## src/rtl/data_mem_arbiter_if.sv

```systemverilog
// Bus bundle between the two datapath requesters, the arbiter and data_mem.
// The arbiter takes the slave view; requesters plus memory take the master view.
interface data_mem_arbiter_if #(
  parameter int ADDR_W = 8,
  parameter int DATA_W = 8
);
  logic              req0;
  logic              req1;
  logic              we0;
  logic              we1;
  logic [ADDR_W-1:0] addr0;
  logic [ADDR_W-1:0] addr1;
  logic [DATA_W-1:0] wdata0;
  logic [DATA_W-1:0] wdata1;
  logic              ack0;
  logic              ack1;
  logic [DATA_W-1:0] rdata0;
  logic [DATA_W-1:0] rdata1;
  logic              busy;
  logic [ADDR_W-1:0] mem_addr;
  logic [DATA_W-1:0] mem_wdata;
  logic              mem_r_w;
  logic [DATA_W-1:0] mem_rdata;

  modport slave (
    input  req0, req1, we0, we1, addr0, addr1, wdata0, wdata1, mem_rdata,
    output ack0, ack1, rdata0, rdata1, busy, mem_addr, mem_wdata, mem_r_w
  );

  modport master (
    output req0, req1, we0, we1, addr0, addr1, wdata0, wdata1, mem_rdata,
    input  ack0, ack1, rdata0, rdata1, busy, mem_addr, mem_wdata, mem_r_w
  );
endinterface

```

## src/rtl/data_mem_arbiter.sv

```systemverilog
// Round-robin arbiter that serialises single-word requests from two ports
// onto the shared data_mem port, one transaction every three cycles.
module data_mem_arbiter #(
  parameter int ADDR_W = 8,
  parameter int DATA_W = 8
) (
  input logic                 clk,
  input logic                 rst_n,
  data_mem_arbiter_if.slave   bus
);

  typedef enum logic [1:0] {
    IDLE  = 2'd0,
    GRANT = 2'd1,
    DONE  = 2'd2
  } state_t;

  state_t            state_q, state_d;
  logic              sel_q;
  logic              we_q;
  logic              lastGrant_q;
  logic [ADDR_W-1:0] addr_q;
  logic [DATA_W-1:0] wdata_q;
  logic [DATA_W-1:0] rdata0_q;
  logic [DATA_W-1:0] rdata1_q;
  logic              loadReq;
  logic              winnerSel;
  logic              captureRd;
  logic              retireTx;

  always_ff @(posedge clk or negedge rst_n) begin
    if (!rst_n) begin
      state_q <= IDLE;
    end else begin
      state_q <= state_d;
    end
  end

  // On a tie the port that did not win last time is chosen.
  always_comb begin
    state_d      = state_q;
    loadReq      = 1'b0;
    winnerSel    = 1'b0;
    captureRd    = 1'b0;
    retireTx     = 1'b0;
    bus.ack0     = 1'b0;
    bus.ack1     = 1'b0;
    bus.busy     = 1'b0;
    bus.mem_r_w  = 1'b0;
    unique case (state_q)
      IDLE: begin
        if (bus.req0 || bus.req1) begin
          loadReq   = 1'b1;
          winnerSel = bus.req1 & (~bus.req0 | ~lastGrant_q);
          state_d   = GRANT;
        end
      end
      GRANT: begin
        bus.busy    = 1'b1;
        bus.mem_r_w = we_q;
        captureRd   = ~we_q;
        state_d     = DONE;
      end
      DONE: begin
        bus.busy = 1'b1;
        bus.ack0 = ~sel_q;
        bus.ack1 = sel_q;
        retireTx = 1'b1;
        state_d  = IDLE;
      end
      default: state_d = IDLE;
    endcase
  end

  // Latched copies let requesters change their inputs right after selection.
  always_ff @(posedge clk or negedge rst_n) begin
    if (!rst_n) begin
      sel_q       <= 1'b0;
      we_q        <= 1'b0;
      addr_q      <= '0;
      wdata_q     <= '0;
      lastGrant_q <= 1'b1;
      rdata0_q    <= '0;
      rdata1_q    <= '0;
    end else begin
      if (loadReq) begin
        sel_q   <= winnerSel;
        we_q    <= winnerSel ? bus.we1    : bus.we0;
        addr_q  <= winnerSel ? bus.addr1  : bus.addr0;
        wdata_q <= winnerSel ? bus.wdata1 : bus.wdata0;
      end
      if (captureRd) begin
        if (sel_q) begin
          rdata1_q <= bus.mem_rdata;
        end else begin
          rdata0_q <= bus.mem_rdata;
        end
      end
      if (retireTx) begin
        lastGrant_q <= sel_q;
      end
    end
  end

  assign bus.mem_addr  = addr_q;
  assign bus.mem_wdata = wdata_q;
  assign bus.rdata0    = rdata0_q;
  assign bus.rdata1    = rdata1_q;

endmodule

```

## src/flat_wrapper.sv

```systemverilog
// flat-port wrapper written by rule: the top's interface ports become plain ports
module data_mem_arbiter_flat 
#(
  parameter int ADDR_W = 8,
  parameter int DATA_W = 8
)
  (clk, rst_n, bus_req0, bus_req1, bus_we0, bus_we1, bus_addr0, bus_addr1, bus_wdata0, bus_wdata1, bus_mem_rdata, bus_ack0, bus_ack1, bus_rdata0, bus_rdata1, bus_busy, bus_mem_addr, bus_mem_wdata, bus_mem_r_w);
  data_mem_arbiter_if #(.ADDR_W(ADDR_W), .DATA_W(DATA_W)) bus_i ();
  input logic clk;
  input logic rst_n;
  input wire logic [$bits(bus_i.req0)-1:0] bus_req0;
  input wire logic [$bits(bus_i.req1)-1:0] bus_req1;
  input wire logic [$bits(bus_i.we0)-1:0] bus_we0;
  input wire logic [$bits(bus_i.we1)-1:0] bus_we1;
  input wire logic [$bits(bus_i.addr0)-1:0] bus_addr0;
  input wire logic [$bits(bus_i.addr1)-1:0] bus_addr1;
  input wire logic [$bits(bus_i.wdata0)-1:0] bus_wdata0;
  input wire logic [$bits(bus_i.wdata1)-1:0] bus_wdata1;
  input wire logic [$bits(bus_i.mem_rdata)-1:0] bus_mem_rdata;
  output wire logic [$bits(bus_i.ack0)-1:0] bus_ack0;
  output wire logic [$bits(bus_i.ack1)-1:0] bus_ack1;
  output wire logic [$bits(bus_i.rdata0)-1:0] bus_rdata0;
  output wire logic [$bits(bus_i.rdata1)-1:0] bus_rdata1;
  output wire logic [$bits(bus_i.busy)-1:0] bus_busy;
  output wire logic [$bits(bus_i.mem_addr)-1:0] bus_mem_addr;
  output wire logic [$bits(bus_i.mem_wdata)-1:0] bus_mem_wdata;
  output wire logic [$bits(bus_i.mem_r_w)-1:0] bus_mem_r_w;
  assign bus_i.req0 = bus_req0;
  assign bus_i.req1 = bus_req1;
  assign bus_i.we0 = bus_we0;
  assign bus_i.we1 = bus_we1;
  assign bus_i.addr0 = bus_addr0;
  assign bus_i.addr1 = bus_addr1;
  assign bus_i.wdata0 = bus_wdata0;
  assign bus_i.wdata1 = bus_wdata1;
  assign bus_i.mem_rdata = bus_mem_rdata;
  assign bus_ack0 = bus_i.ack0;
  assign bus_ack1 = bus_i.ack1;
  assign bus_rdata0 = bus_i.rdata0;
  assign bus_rdata1 = bus_i.rdata1;
  assign bus_busy = bus_i.busy;
  assign bus_mem_addr = bus_i.mem_addr;
  assign bus_mem_wdata = bus_i.mem_wdata;
  assign bus_mem_r_w = bus_i.mem_r_w;
  data_mem_arbiter #(.ADDR_W(ADDR_W), .DATA_W(DATA_W)) u_core (.clk(clk), .rst_n(rst_n), .bus(bus_i));
endmodule
```

## config.mk

```make
export PLATFORM = ihp-sg13g2
export DESIGN_NAME = data_mem_arbiter_flat
export DESIGN_NICKNAME = d
export VERILOG_FILES = /design/src/rtl/data_mem_arbiter_if.sv /design/src/rtl/data_mem_arbiter.sv /design/src/flat_wrapper.sv
export SDC_FILE = /design/constraint.sdc
export NUM_CORES = 1
export LEC_CHECK = 0
export BUFFER_PORTS_ARGS = -buffer_cell sg13g2_buf_1
export CORE_UTILIZATION = 30
export DETAILED_ROUTE_END_ITERATION = 10
export GPL_TIMING_DRIVEN = 0
export MAX_ROUTING_LAYER = Metal4
export SETUP_SLACK_MARGIN = 0.15
export SLEW_MARGIN = 20
export SYNTH_ARGS = -nofsm -noshare
export SYNTH_HDL_FRONTEND = slang
export SYNTH_SLANG_ARGS = --single-unit
```

## constraint.sdc

```tcl
create_clock -name clk -period 2.3 [get_ports clk]
set_input_delay 0.115 -clock clk [delete_from_list [all_inputs] [get_ports clk]]
set_output_delay 0.115 -clock clk [all_outputs]
set_load 0.05 [all_outputs]
```

==> results.md, run 1 <==
* Cell Area, Synth at 2930 sq um
* H-tree depth at 3
* IR drop worst, VDD at 5.81 mV
* Highest clock rate at 0.867 GHz
* Status: finished clean
* Worst Max-Slew Pin Slew at 382 ps
* CTS tree: done
* Worst EP required at 2400 ps
* Layout Cells excl Fill at 254
* Metal4 wire len at 28 microns
* ANT nets after route at 0
* First-pass GRT wire length at 10,400 microns
* Vias in the first global route at 1,507
* Vias post-DR at 1,337
* Postcts setup bufs at 0
* Vias per cell at 5.26
* Mapped Cells at 149
* Slew HR at 84.8%
* Minimum clock period at 1150 ps
* R2R setup slack at 1150 ps
* Number of gates resized after CTS at 0
* Final setup TNS at 0 ps
* Skew final at 6.38 ps
* Cts hold-fix bufs at 0
* Drt pass-1 iters at 4
* Drt drc at 0
* Largest net degree at the start of global routing at 9
* Gr ovfl total at 0
* Ant. Diodes at 0
* Metal2 wire length at 3280 microns
* # IOs at 82
* Nets at 299
* CTS sink cnt at 37
* Core ar. at 9300 sq um
* Die W at 134 microns
* Number of CTS-inserted buffers at 9
* Filler cells at 581
* Routed wire length at 6890 microns
* 1st-iter DRT viols at 34
* Worst-path clk slew at 40 ps
* Gr usage total at 7.71%
* R2r worst-path depth at 7
* Root Driver: buf_4
* Final period util at 50.1%
* CP Launch Type: register
* Initial Util at 31.5%
* WL/cell at 27.1 microns
* Class of the most critical setup path: reg -> reg
* Placed cell count at 242
* Clock Latency Late Sink at 230 ps
* Area Overhead vs Synth at 28.1%
* HPWL Detailed at 5550 microns
* Number of unique standard cell types used by synthesis at 17
* Die area at 17,900 sq um
* Yosys warnings at 1
* Max_cap viols at 0
* Final setup vio count at 0
* Post-Syn Nets at 195
* Hold path cells at 3
* Share of cells above drive strength 1 at 7.48%
* Most common cell after layout, fill and taps aside: buf_1
* Leak Pwr at 0.365 uW
* Site Rows at 25
* RSZ-0062 raised after global routing: no
* Synth Area per Inst at 19.7 sq um
* Tapcells at 0
* Max-fanout violation count at 0
* Die H at 134 microns
* Crit path arrival time at 1250 ps
* Hold Vio Cnt, Final at 0
* Sequential area share after synthesis at 61.9%
* RePlAce Congestion at 0.689
* WL Metal3 at 3590 microns
* P per Cell Area at 775 nW/um^2
* Worst Path Max Fanout at 8
* Number of I/O port buffers at 81
* Hold crit path type: in -> reg
* Synthesized flop and latch total at 37
* Most frequent cells in the layout: buf_1 (94), dfrbpq_1 (37), inv_1 (24)
* Clock Tree Buf Depth at 2
* Antenna violations before repair at 0
* Worst slack on hold paths at 43.1 ps
* Max Transition Viols Final at 0
* CP endpoint kind: register
[worst max-delay path, stage by stage (launching register included)]
cell	delay (ps)
dfrbpq_1	190
nor2_1	110
and3_1	150
buf_4	120
buf_8	80
buf_1	160
a21oi_1	120
a22oi_1	90
[layout make-up]
| type | instances | area (sq um) | area share, % |
|---|---|---|---|
| sequential | 37 | 1810 | 48.3 |
| multi-input combinational | 83 | 911 | 24.3 |
| timing repair buffer | 93 | 675 | 18.0 |
| clock buffer | 9 | 131 | 3.48 |
| inverter | 21 | 114 | 3.05 |
| buffer | 8 | 90.7 | 2.42 |
| clock inverter | 3 | 16.3 | 0.435 |
[cell usage after synthesis]
cell type / count / area [sq um]
dfrbpq_1: 37 / 1810
inv_1: 21 / 114
a21oi_1: 18 / 163
nand2_1: 18 / 131
a22oi_1: 17 / 184
mux2_1: 16 / 290
buf_2: 5 / 45.4
nor2_1: 5 / 36.3
nand2b_1: 3 / 27.2
nor3_2: 2 / 32.7
and3_1: 1 / 12.7
buf_1: 1 / 7.26
buf_4: 1 / 14.5
buf_8: 1 / 23.6
nand2b_2: 1 / 14.5
nand3_1: 1 / 9.07
o21ai_1: 1 / 9.07
[registers in the layout (all words and copies together), names as in the netlist]
signal	flops
u_core.state_q	2
u_core.lastGrant_q	1
u_core.bus.rdata0	8
u_core.bus.mem_wdata	8
u_core.sel_q	1
u_core.we_q	1
u_core.bus.mem_addr	8
u_core.bus.rdata1	8
[metal layers]
metal / part of all wire, % / vias to the layer above / global-route usage [%]
Metal1: - / 739 / -
Metal2: 48 / 590 / 12.2
Metal3: 52 / 8 / 10.1
Metal4: 0.41 / 0 / 0
Metal5: 0 / - / -
[path summary, 6_finish.rpt]
| kind | startpoint | endpoint |
|---|---|---|
| setup / recovery | u_core.state_q[0]$_DFFE_PN0P_ | u_core.bus.mem_addr[2]$_DFFE_PN0P_ |
| hold / removal | bus_addr0[3] | u_core.bus.mem_addr[3]$_DFFE_PN0P_ |
| setup reg to reg | u_core.state_q[0]$_DFFE_PN0P_ | u_core.bus.mem_addr[2]$_DFFE_PN0P_ |
| hold reg to reg | u_core.bus.mem_wdata[4]$_DFFE_PN0P_ | u_core.bus.mem_wdata[4]$_DFFE_PN0P_ |
| max in group asynchronous | rst_n | u_core.sel_q$_DFFE_PN0P_ |
| min in group asynchronous | rst_n | u_core.bus.mem_wdata[3]$_DFFE_PN0P_ |
[logic make-up after synthesis]
logic type / count (synthesis) / synth area share, %
compound gates: 36 / 12.2
simple gates: 31 / 8.99
flops: 37 / 61.9
buf+inv: 29 / 7.00
mux: 16 / 9.92
[where the power goes]
group / switching [uW] / internal (uW)
logic: 857 / 354
registers: 95.3 / 1310
clock network: 148 / 147
[metrics by stage]
step	setup slack, ps	total power [uW]	utilization (%)	cell area (sq um)
2_1_floorplan	1420	2300	-	2930
3_3_place_gp	1030	2600	37.8	3520
3_5_place_dp	1130	2640	38.8	3600
4_1_cts	1130	2940	40.3	3750
5_1_grt	1030	3070	40.3	3750
6_report	1150	2910	40.3	3750
Note: power is estimated with default switching activity, not from simulation.
==> inputs of run 2 (changes only) <==
clock period = 1.2 ns   (was 2.3 ns; I/O delays follow)
==> results.md, run 2 (synthesized netlist as in run 1, its figures left out) <==
* Status: finished clean
* Layout Cells excl Fill at 273 (+7.5%)
* CTS sink cnt at 37 (unchanged)
* Final period util at 81.0% (+31 points)
* Number of I/O port buffers at 81 (unchanged)
* Highest clock rate at 1.03 GHz (+19%)
* Gr ovfl total at 0 (unchanged)
* R2R setup slack at 230 ps (-920 ps)
* Most frequent cells in the layout: buf_1 (88), dfrbpq_1 (37), inv_1 (24)
* Vias per cell at 5.29 (+0.56%)
* HPWL Detailed at 5550 microns (unchanged)
* Nets at 318 (+6.4%)
* Max_cap viols at 0 (unchanged)
* Gr usage total at 8.13% (+0.42 points)
* Crit path arrival time at 1070 ps (-180 ps)
* Max-fanout violation count at 0 (unchanged)
* CP Launch Type: register
* Vias in the first global route at 1,559 (+3.5%)
* ANT nets after route at 0 (unchanged)
* Largest net degree at the start of global routing at 9 (unchanged)
* Worst-path clk slew at 50 ps (about the same)
* RSZ-0062 raised after global routing: no
* Minimum clock period at 973 ps (-180 ps)
* RePlAce Congestion at 0.689 (unchanged)
* Initial Util at 31.5% (unchanged)
* Int Pwr at 3570 uW (+98%)
* Clock Tree Buf Depth at 2 (unchanged)
* Root Driver: buf_4
* Filler cells at 554 (-4.6%)
* Tapcells at 0 (unchanged)
* R2r worst-path depth at 7 (unchanged)
* Leak Pwr at 0.351 uW (-3.9%)
* Slowest-stage cell, CP: dfrbpq_1
* Worst EP required at 1300 ps (-1100 ps)
* Number of CTS-inserted buffers at 9 (unchanged)
* Routed wire length at 7360 microns (+6.8%)
* Worst setup startpoint: u_core.lastGrant_q$_DFFE_PN1P_
* Ant. Diodes at 0 (unchanged)
* Hold Vio Cnt, Final at 0 (unchanged)
* Comb pwr share at 42.9% (+1.2 points)
* Most common cell after layout, fill and taps aside: buf_1
* Class of the most critical setup path: reg -> reg
* Antenna violations before repair at 0 (unchanged)
* Placement Cell Area at 3600 sq um (unchanged)
* Worst Max-Slew Pin Slew at 245 ps (-137 ps)
* Placed cell count at 242 (unchanged)
* NetSw at 2140 uW (+95%)
* # IOs at 82 (unchanged)
* Crit-path max cell delay at 190 ps (about the same)
* Core ar. at 9300 sq um (unchanged)
* Drt drc at 0 (unchanged)
* CTS tree: done
* Drt pass-1 iters at 4 (unchanged)
* Post-route cell area at 4120 sq um (+9.9%)
* Die area at 17,900 sq um (unchanged)
* Hold crit path type: in -> reg
* Hold Crit Start: bus_wdata1[3]
* Most frequent CP cell: buf_8
* Share of cells above drive strength 1 at 10.6% (+3.1 points)
* First-pass GRT wire length at 11,100 microns (+5.8%)
* IR drop worst, VDD at 9.41 mV (+62%)
* 1st-iter DRT viols at 65 (+91%)
* Critical path, cell by cell: nand2b_1 > and3_1 > buf_8 > buf_8 > buf_4 > a21oi_2 > a22oi_1
* Slew HR at 90.2% (+5.4 points)
* Seq pwr share at 47.2% (-1.0 points)
* FF-to-FF Start: u_core.lastGrant_q$_DFFE_PN1P_
* CP Capture Point: u_core.bus.mem_addr[2]$_DFFE_PN0P_
* Die W at 134 microns (unchanged)
* Skew final at 7.28 ps (+0.902 ps)
* P per Cell Area at 1390 nW/um^2 (+79%)
* Clock Power Share at 9.9% (-0.2 points)
* Area Overhead vs Synth at 40.7%
* Clock Latency Late Sink at 230 ps (about the same)
* Vias post-DR at 1,445 (+8.1%)
* Die H at 134 microns (unchanged)
* Sw frac at 37.5% (-0.37 points)
* CP endpoint kind: register
* Final setup vio count at 0 (unchanged)
* H-tree depth at 3 (unchanged)
* Worst Path Max Fanout at 8 (unchanged)
* Site Rows at 25 (unchanged)
* FF-to-FF End: u_core.bus.mem_addr[2]$_DFFE_PN0P_
* Max Transition Viols Final at 0 (unchanged)
* WL/cell at 27.0 microns (-0.59%)
[run 2: routing by layer]
layer / vias up / wire length [microns] / share of wire (%) / global-route usage, %
Metal1: 776 / - / - / -
Metal3: 26 / 3640 / 49 / 10.2
Metal4: 0 / 149 / 2.0 / 0
Metal5: - / 0 / 0 / -
Metal2: 643 / 3570 / 49 / 13.5
[run 2: stage by stage]
stage | setup WS (ps) | hold WS (ps) | power (uW) | setup TNS [ps] | util (%)
floorplan | 318 | 157 | 4410 | 0 | -
global placement | -18.1 | 223 | 4980 | -355 | 37.8
detailed placement | 25.4 | 226 | 5060 | 0 | 38.8
CTS | 160 | 18.9 | 5680 | 0 | 43.5
global route | 146 | 2.93 | 6030 | 0 | 44.3
finish | 227 | 24.6 | 5710 | 0 | 44.3
[run 2: final cells by class]
cell class	instances	area [sq um]	area share, %
Multi-Input combinational cell	83	920	22.3
Sequential cell	37	1810	44.0
Timing Repair Buffer	112	1030	24.9
Clock inverter	3	16.3	0.396
Clock buffer	9	131	3.17
Buffer	8	99.8	2.42
Inverter	21	114	2.77
[run 2: power groups by stage]
stage / clock network (uW) / logic (uW) / registers [uW]
after floorplan: 0 / 866 / 3540
after global placement: 0 / 2280 / 2700
after CTS: 581 / 2410 / 2690
final: 565 / 2450 / 2700
after global routing: 641 / 2640 / 2750
after detailed placement: 0 / 2360 / 2700
[run 2: how the worst min path moves through the flow]
stage | end | slack (ps) | cells after the start
2_1_floorplan | u_core.bus.mem_addr[0]$_DFFE_PN0P_ | 160 | 0
3_3_place_gp | u_core.bus.mem_addr[3]$_DFFE_PN0P_ | 220 | 3
6_report | u_core.bus.mem_wdata[3]$_DFFE_PN0P_ | 20 | 3
5_1_grt | u_core.bus.mem_wdata[7]$_DFFE_PN0P_ | 3 | 3
3_5_place_dp | u_core.bus.mem_addr[3]$_DFFE_PN0P_ | 230 | 3
4_1_cts | u_core.bus.mem_wdata[3]$_DFFE_PN0P_ | 20 | 3
[run 2: critical path, delay by kind of cell, from the launching register on]
kind | cells | cell delay [ps]
buf+inv | 3 | 280
simple gates | 2 | 240
flops | 1 | 190
compound gates | 2 | 140
[run 2: repair_timing]
action / 4_1_cts / 5_1_grt
setup buffers: 0 / 2
gates resized for setup: 4 / 8
pin swaps: 0 / 3
endpoints found under the setup margin: 11 / 29
endpoints found under the hold margin: 17 / 0
hold buffers: 17 / 0
==> inputs of run 3 (changes only) <==
clock period = 0.8 ns   (was 1.2 ns; I/O delays follow)
==> results.md, run 3 (synthesized netlist as in run 1, its figures left out) <==
* Status: finished, violations left
* Failing checks: setup timing
* Area Overhead vs Synth at 67.5%
* Gr usage total at 8.58% (+0.44 points)
* Root Driver: buf_4
* Class of the most critical setup path: reg -> reg
* Nets at 335 (+5.3%)
* CTS sink cnt at 37 (unchanged)
* Skew final at 5.74 ps (-1.54 ps)
* Drt pass-1 iters at 4 (unchanged)
* CP top delay family: buffers and inverters
* Max_cap viols at 0 (unchanged)
* Final setup vio count at 37 (+37)
* HPWL Detailed at 5660 microns (+2.0%)
* H-tree depth at 3 (unchanged)
* Most frequent CP cell: buf_16
* Routed wire length at 8040 microns (+9.2%)
* Bufs and invs on worst path at 3 (unchanged)
* P per Cell Area at 2090 nW/um^2 (+51%)
* IR drop worst, VDD at 14.6 mV (+55%)
* ANT nets after route at 0 (unchanged)
* RSZ-0062 raised after global routing: yes
* Ant. Diodes at 0 (unchanged)
* Metal4 wire len at 190 microns (+28%)
* Leak Pwr at 0.320 uW (-8.6%)
* Minimum clock period at 898 ps (-74.8 ps)
* Die H at 134 microns (unchanged)
* Crit path arrival time at 1000 ps (-70 ps)
* Clock Tree Buf Depth at 2 (unchanged)
* Hold Crit Start: bus_we1
* FF-to-FF Start: u_core.state_q[0]$_DFFE_PN0P_
* Hold crit path type: in -> reg
* Critical path, cell by cell: nor2_2 > and3_1 > buf_8 > buf_16 > buf_16 > a21oi_2 > a22oi_1
* Initial Util at 31.5% (unchanged)
* # IOs at 82 (unchanged)
* Number of CTS-inserted buffers at 9 (unchanged)
* Placed cell count at 242 (unchanged)
* Vias in the first global route at 1,678 (+7.6%)
* Final period util at 112% (+31 points)
* Layout Cells excl Fill at 290 (+6.2%)
* 1st-iter DRT viols at 133 (+100%)
* Die area at 17,900 sq um (unchanged)
* Largest net degree at the start of global routing at 9 (unchanged)
* Highest clock rate at 1.11 GHz (+8.3%)
* Vias per cell at 5.39 (+1.9%)
* Worst setup startpoint: u_core.state_q[0]$_DFFE_PN0P_
* Die W at 134 microns (unchanged)
* Worst Path Max Fanout at 8 (unchanged)
* Drt drc at 0 (unchanged)
* Clock Latency Late Sink at 220 ps (about the same)
* CTS tree: done
* Most common cell after layout, fill and taps aside: buf_1
* Core ar. at 9300 sq um (unchanged)
* Worst-path clk slew at 40 ps (about the same)
* First-pass GRT wire length at 11,800 microns (+6.3%)
* Site Rows at 25 (unchanged)
* Crit-path max cell delay at 200 ps (about the same)
* Antenna violations before repair at 0 (unchanged)
* WL/cell at 27.7 microns (+2.8%)
* Hold Vio Cnt, Final at 0 (unchanged)
* WL Metal3 at 3960 microns (+8.7%)
* Share of cells above drive strength 1 at 32.4% (+22 points)
* Tapcells at 0 (unchanged)
* Vias post-DR at 1,564 (+8.2%)
* Metal2 wire length at 3890 microns (+8.9%)
* Slew HR at 90.6% (+0.34 points)
* Final worst slack at -97.7 ps (-325 ps)
* Max Transition Viols Final at 0 (unchanged)
* Worst Max-Slew Pin Slew at 237 ps (-8.58 ps)
* Worst Setup Slack post-DPL at -362 ps (-388 ps)
* Slowest-stage cell, CP: dfrbpq_2
* Gr ovfl total at 0 (unchanged)
* Most frequent cells in the layout: buf_1 (56), dfrbpq_1 (35), buf_2 (34)
* CP Launch Type: register
* CP endpoint kind: register
* Number of I/O port buffers at 81 (unchanged)
* RePlAce Congestion at 0.676 (-1.9%)
* Final core occ at 52.7% (+8.4 points)
* Worst EP required at 900 ps (-400 ps)
* Max-fanout violation count at 0 (unchanged)
[run 3: changes by cell type in the layout (fill, tap and decap cells not counted), moves of 9 or more]
cell | before | now
buf_8 | 4 | 13
buf_1 | 88 | 56
buf_16 | 0 | 9
a21oi_2 | 1 | 11
buf_2 | 8 | 34
a21oi_1 | 17 | 7
[run 3: metrics by stage]
stage                     power (uW)  cell area [sq um]  hold WS, ps  TNS (ps)
after floorplan                 6620               2940          137     -1630
final                          10200               4900         7.60     -2120
after global routing           10700               4900        0.960     -4100
after detailed placement        7610               3610          208    -10600
after CTS                       9980               4760        0.860     -2510
after global placement          7490               3520          203    -20570
[run 3: routing by layer]
metal   up-vias  global-route usage [%]  share of wire, %
Metal3       37                    10.6                49
Metal4        0                   0.105               2.4
Metal2      714                    14.4                48
Metal5        -                       -                 0
Metal1      813                       -                 -
[run 3: timing repair]
| item | CTS | global route |
|---|---|---|
| setup endpoints to repair | 87 | 43 |
| setup buffers | 12 | 4 |
| hold endpoints to repair | 17 | 0 |
| resized for setup | 98 | 13 |
| hold buffers | 20 | 0 |
| pin swaps | 17 | 10 |
[run 3: layout make-up]
cell class,instances,area [sq um]
Timing Repair Buffer,129,1570
Inverter,21,118
Multi-Input combinational cell,83,994
Buffer,8,261
Clock buffer,9,131
Fill cell,519,4390
Sequential cell,37,1820
Clock inverter,3,16.3
[run 3: power breakdown]
| group | internal [uW] | switching (uW) | total [uW] |
|---|---|---|---|
| logic | 2500 | 2810 | 5310 |
| registers | 3760 | 311 | 4070 |
| clock network | 424 | 443 | 867 |
[run 3: worst reg2reg max path, delay by kind of cell, from the launching register on]
family	cells	stage delay, ps
buf+inv	3	230
simple gates	2	220
flops	1	200
compound gates	2	130
[run 3: worst paths after layout]
check | end | slack [ps] | cells past startpoint
setup reg to reg | u_core.bus.mem_addr[2]$_DFFE_PN0P_ | -100 | 7
setup / recovery | u_core.bus.mem_addr[2]$_DFFE_PN0P_ | -100 | 7
min in group asynchronous | u_core.bus.mem_wdata[3]$_DFFE_PN0P_ | 160 | 2
max in group asynchronous | u_core.bus.mem_wdata[7]$_DFFE_PN0P_ | 230 | 4
hold reg to reg | u_core.lastGrant_q$_DFFE_PN1P_ | 300 | 2
hold / removal | u_core.we_q$_DFFE_PN0P_ | 8 | 3
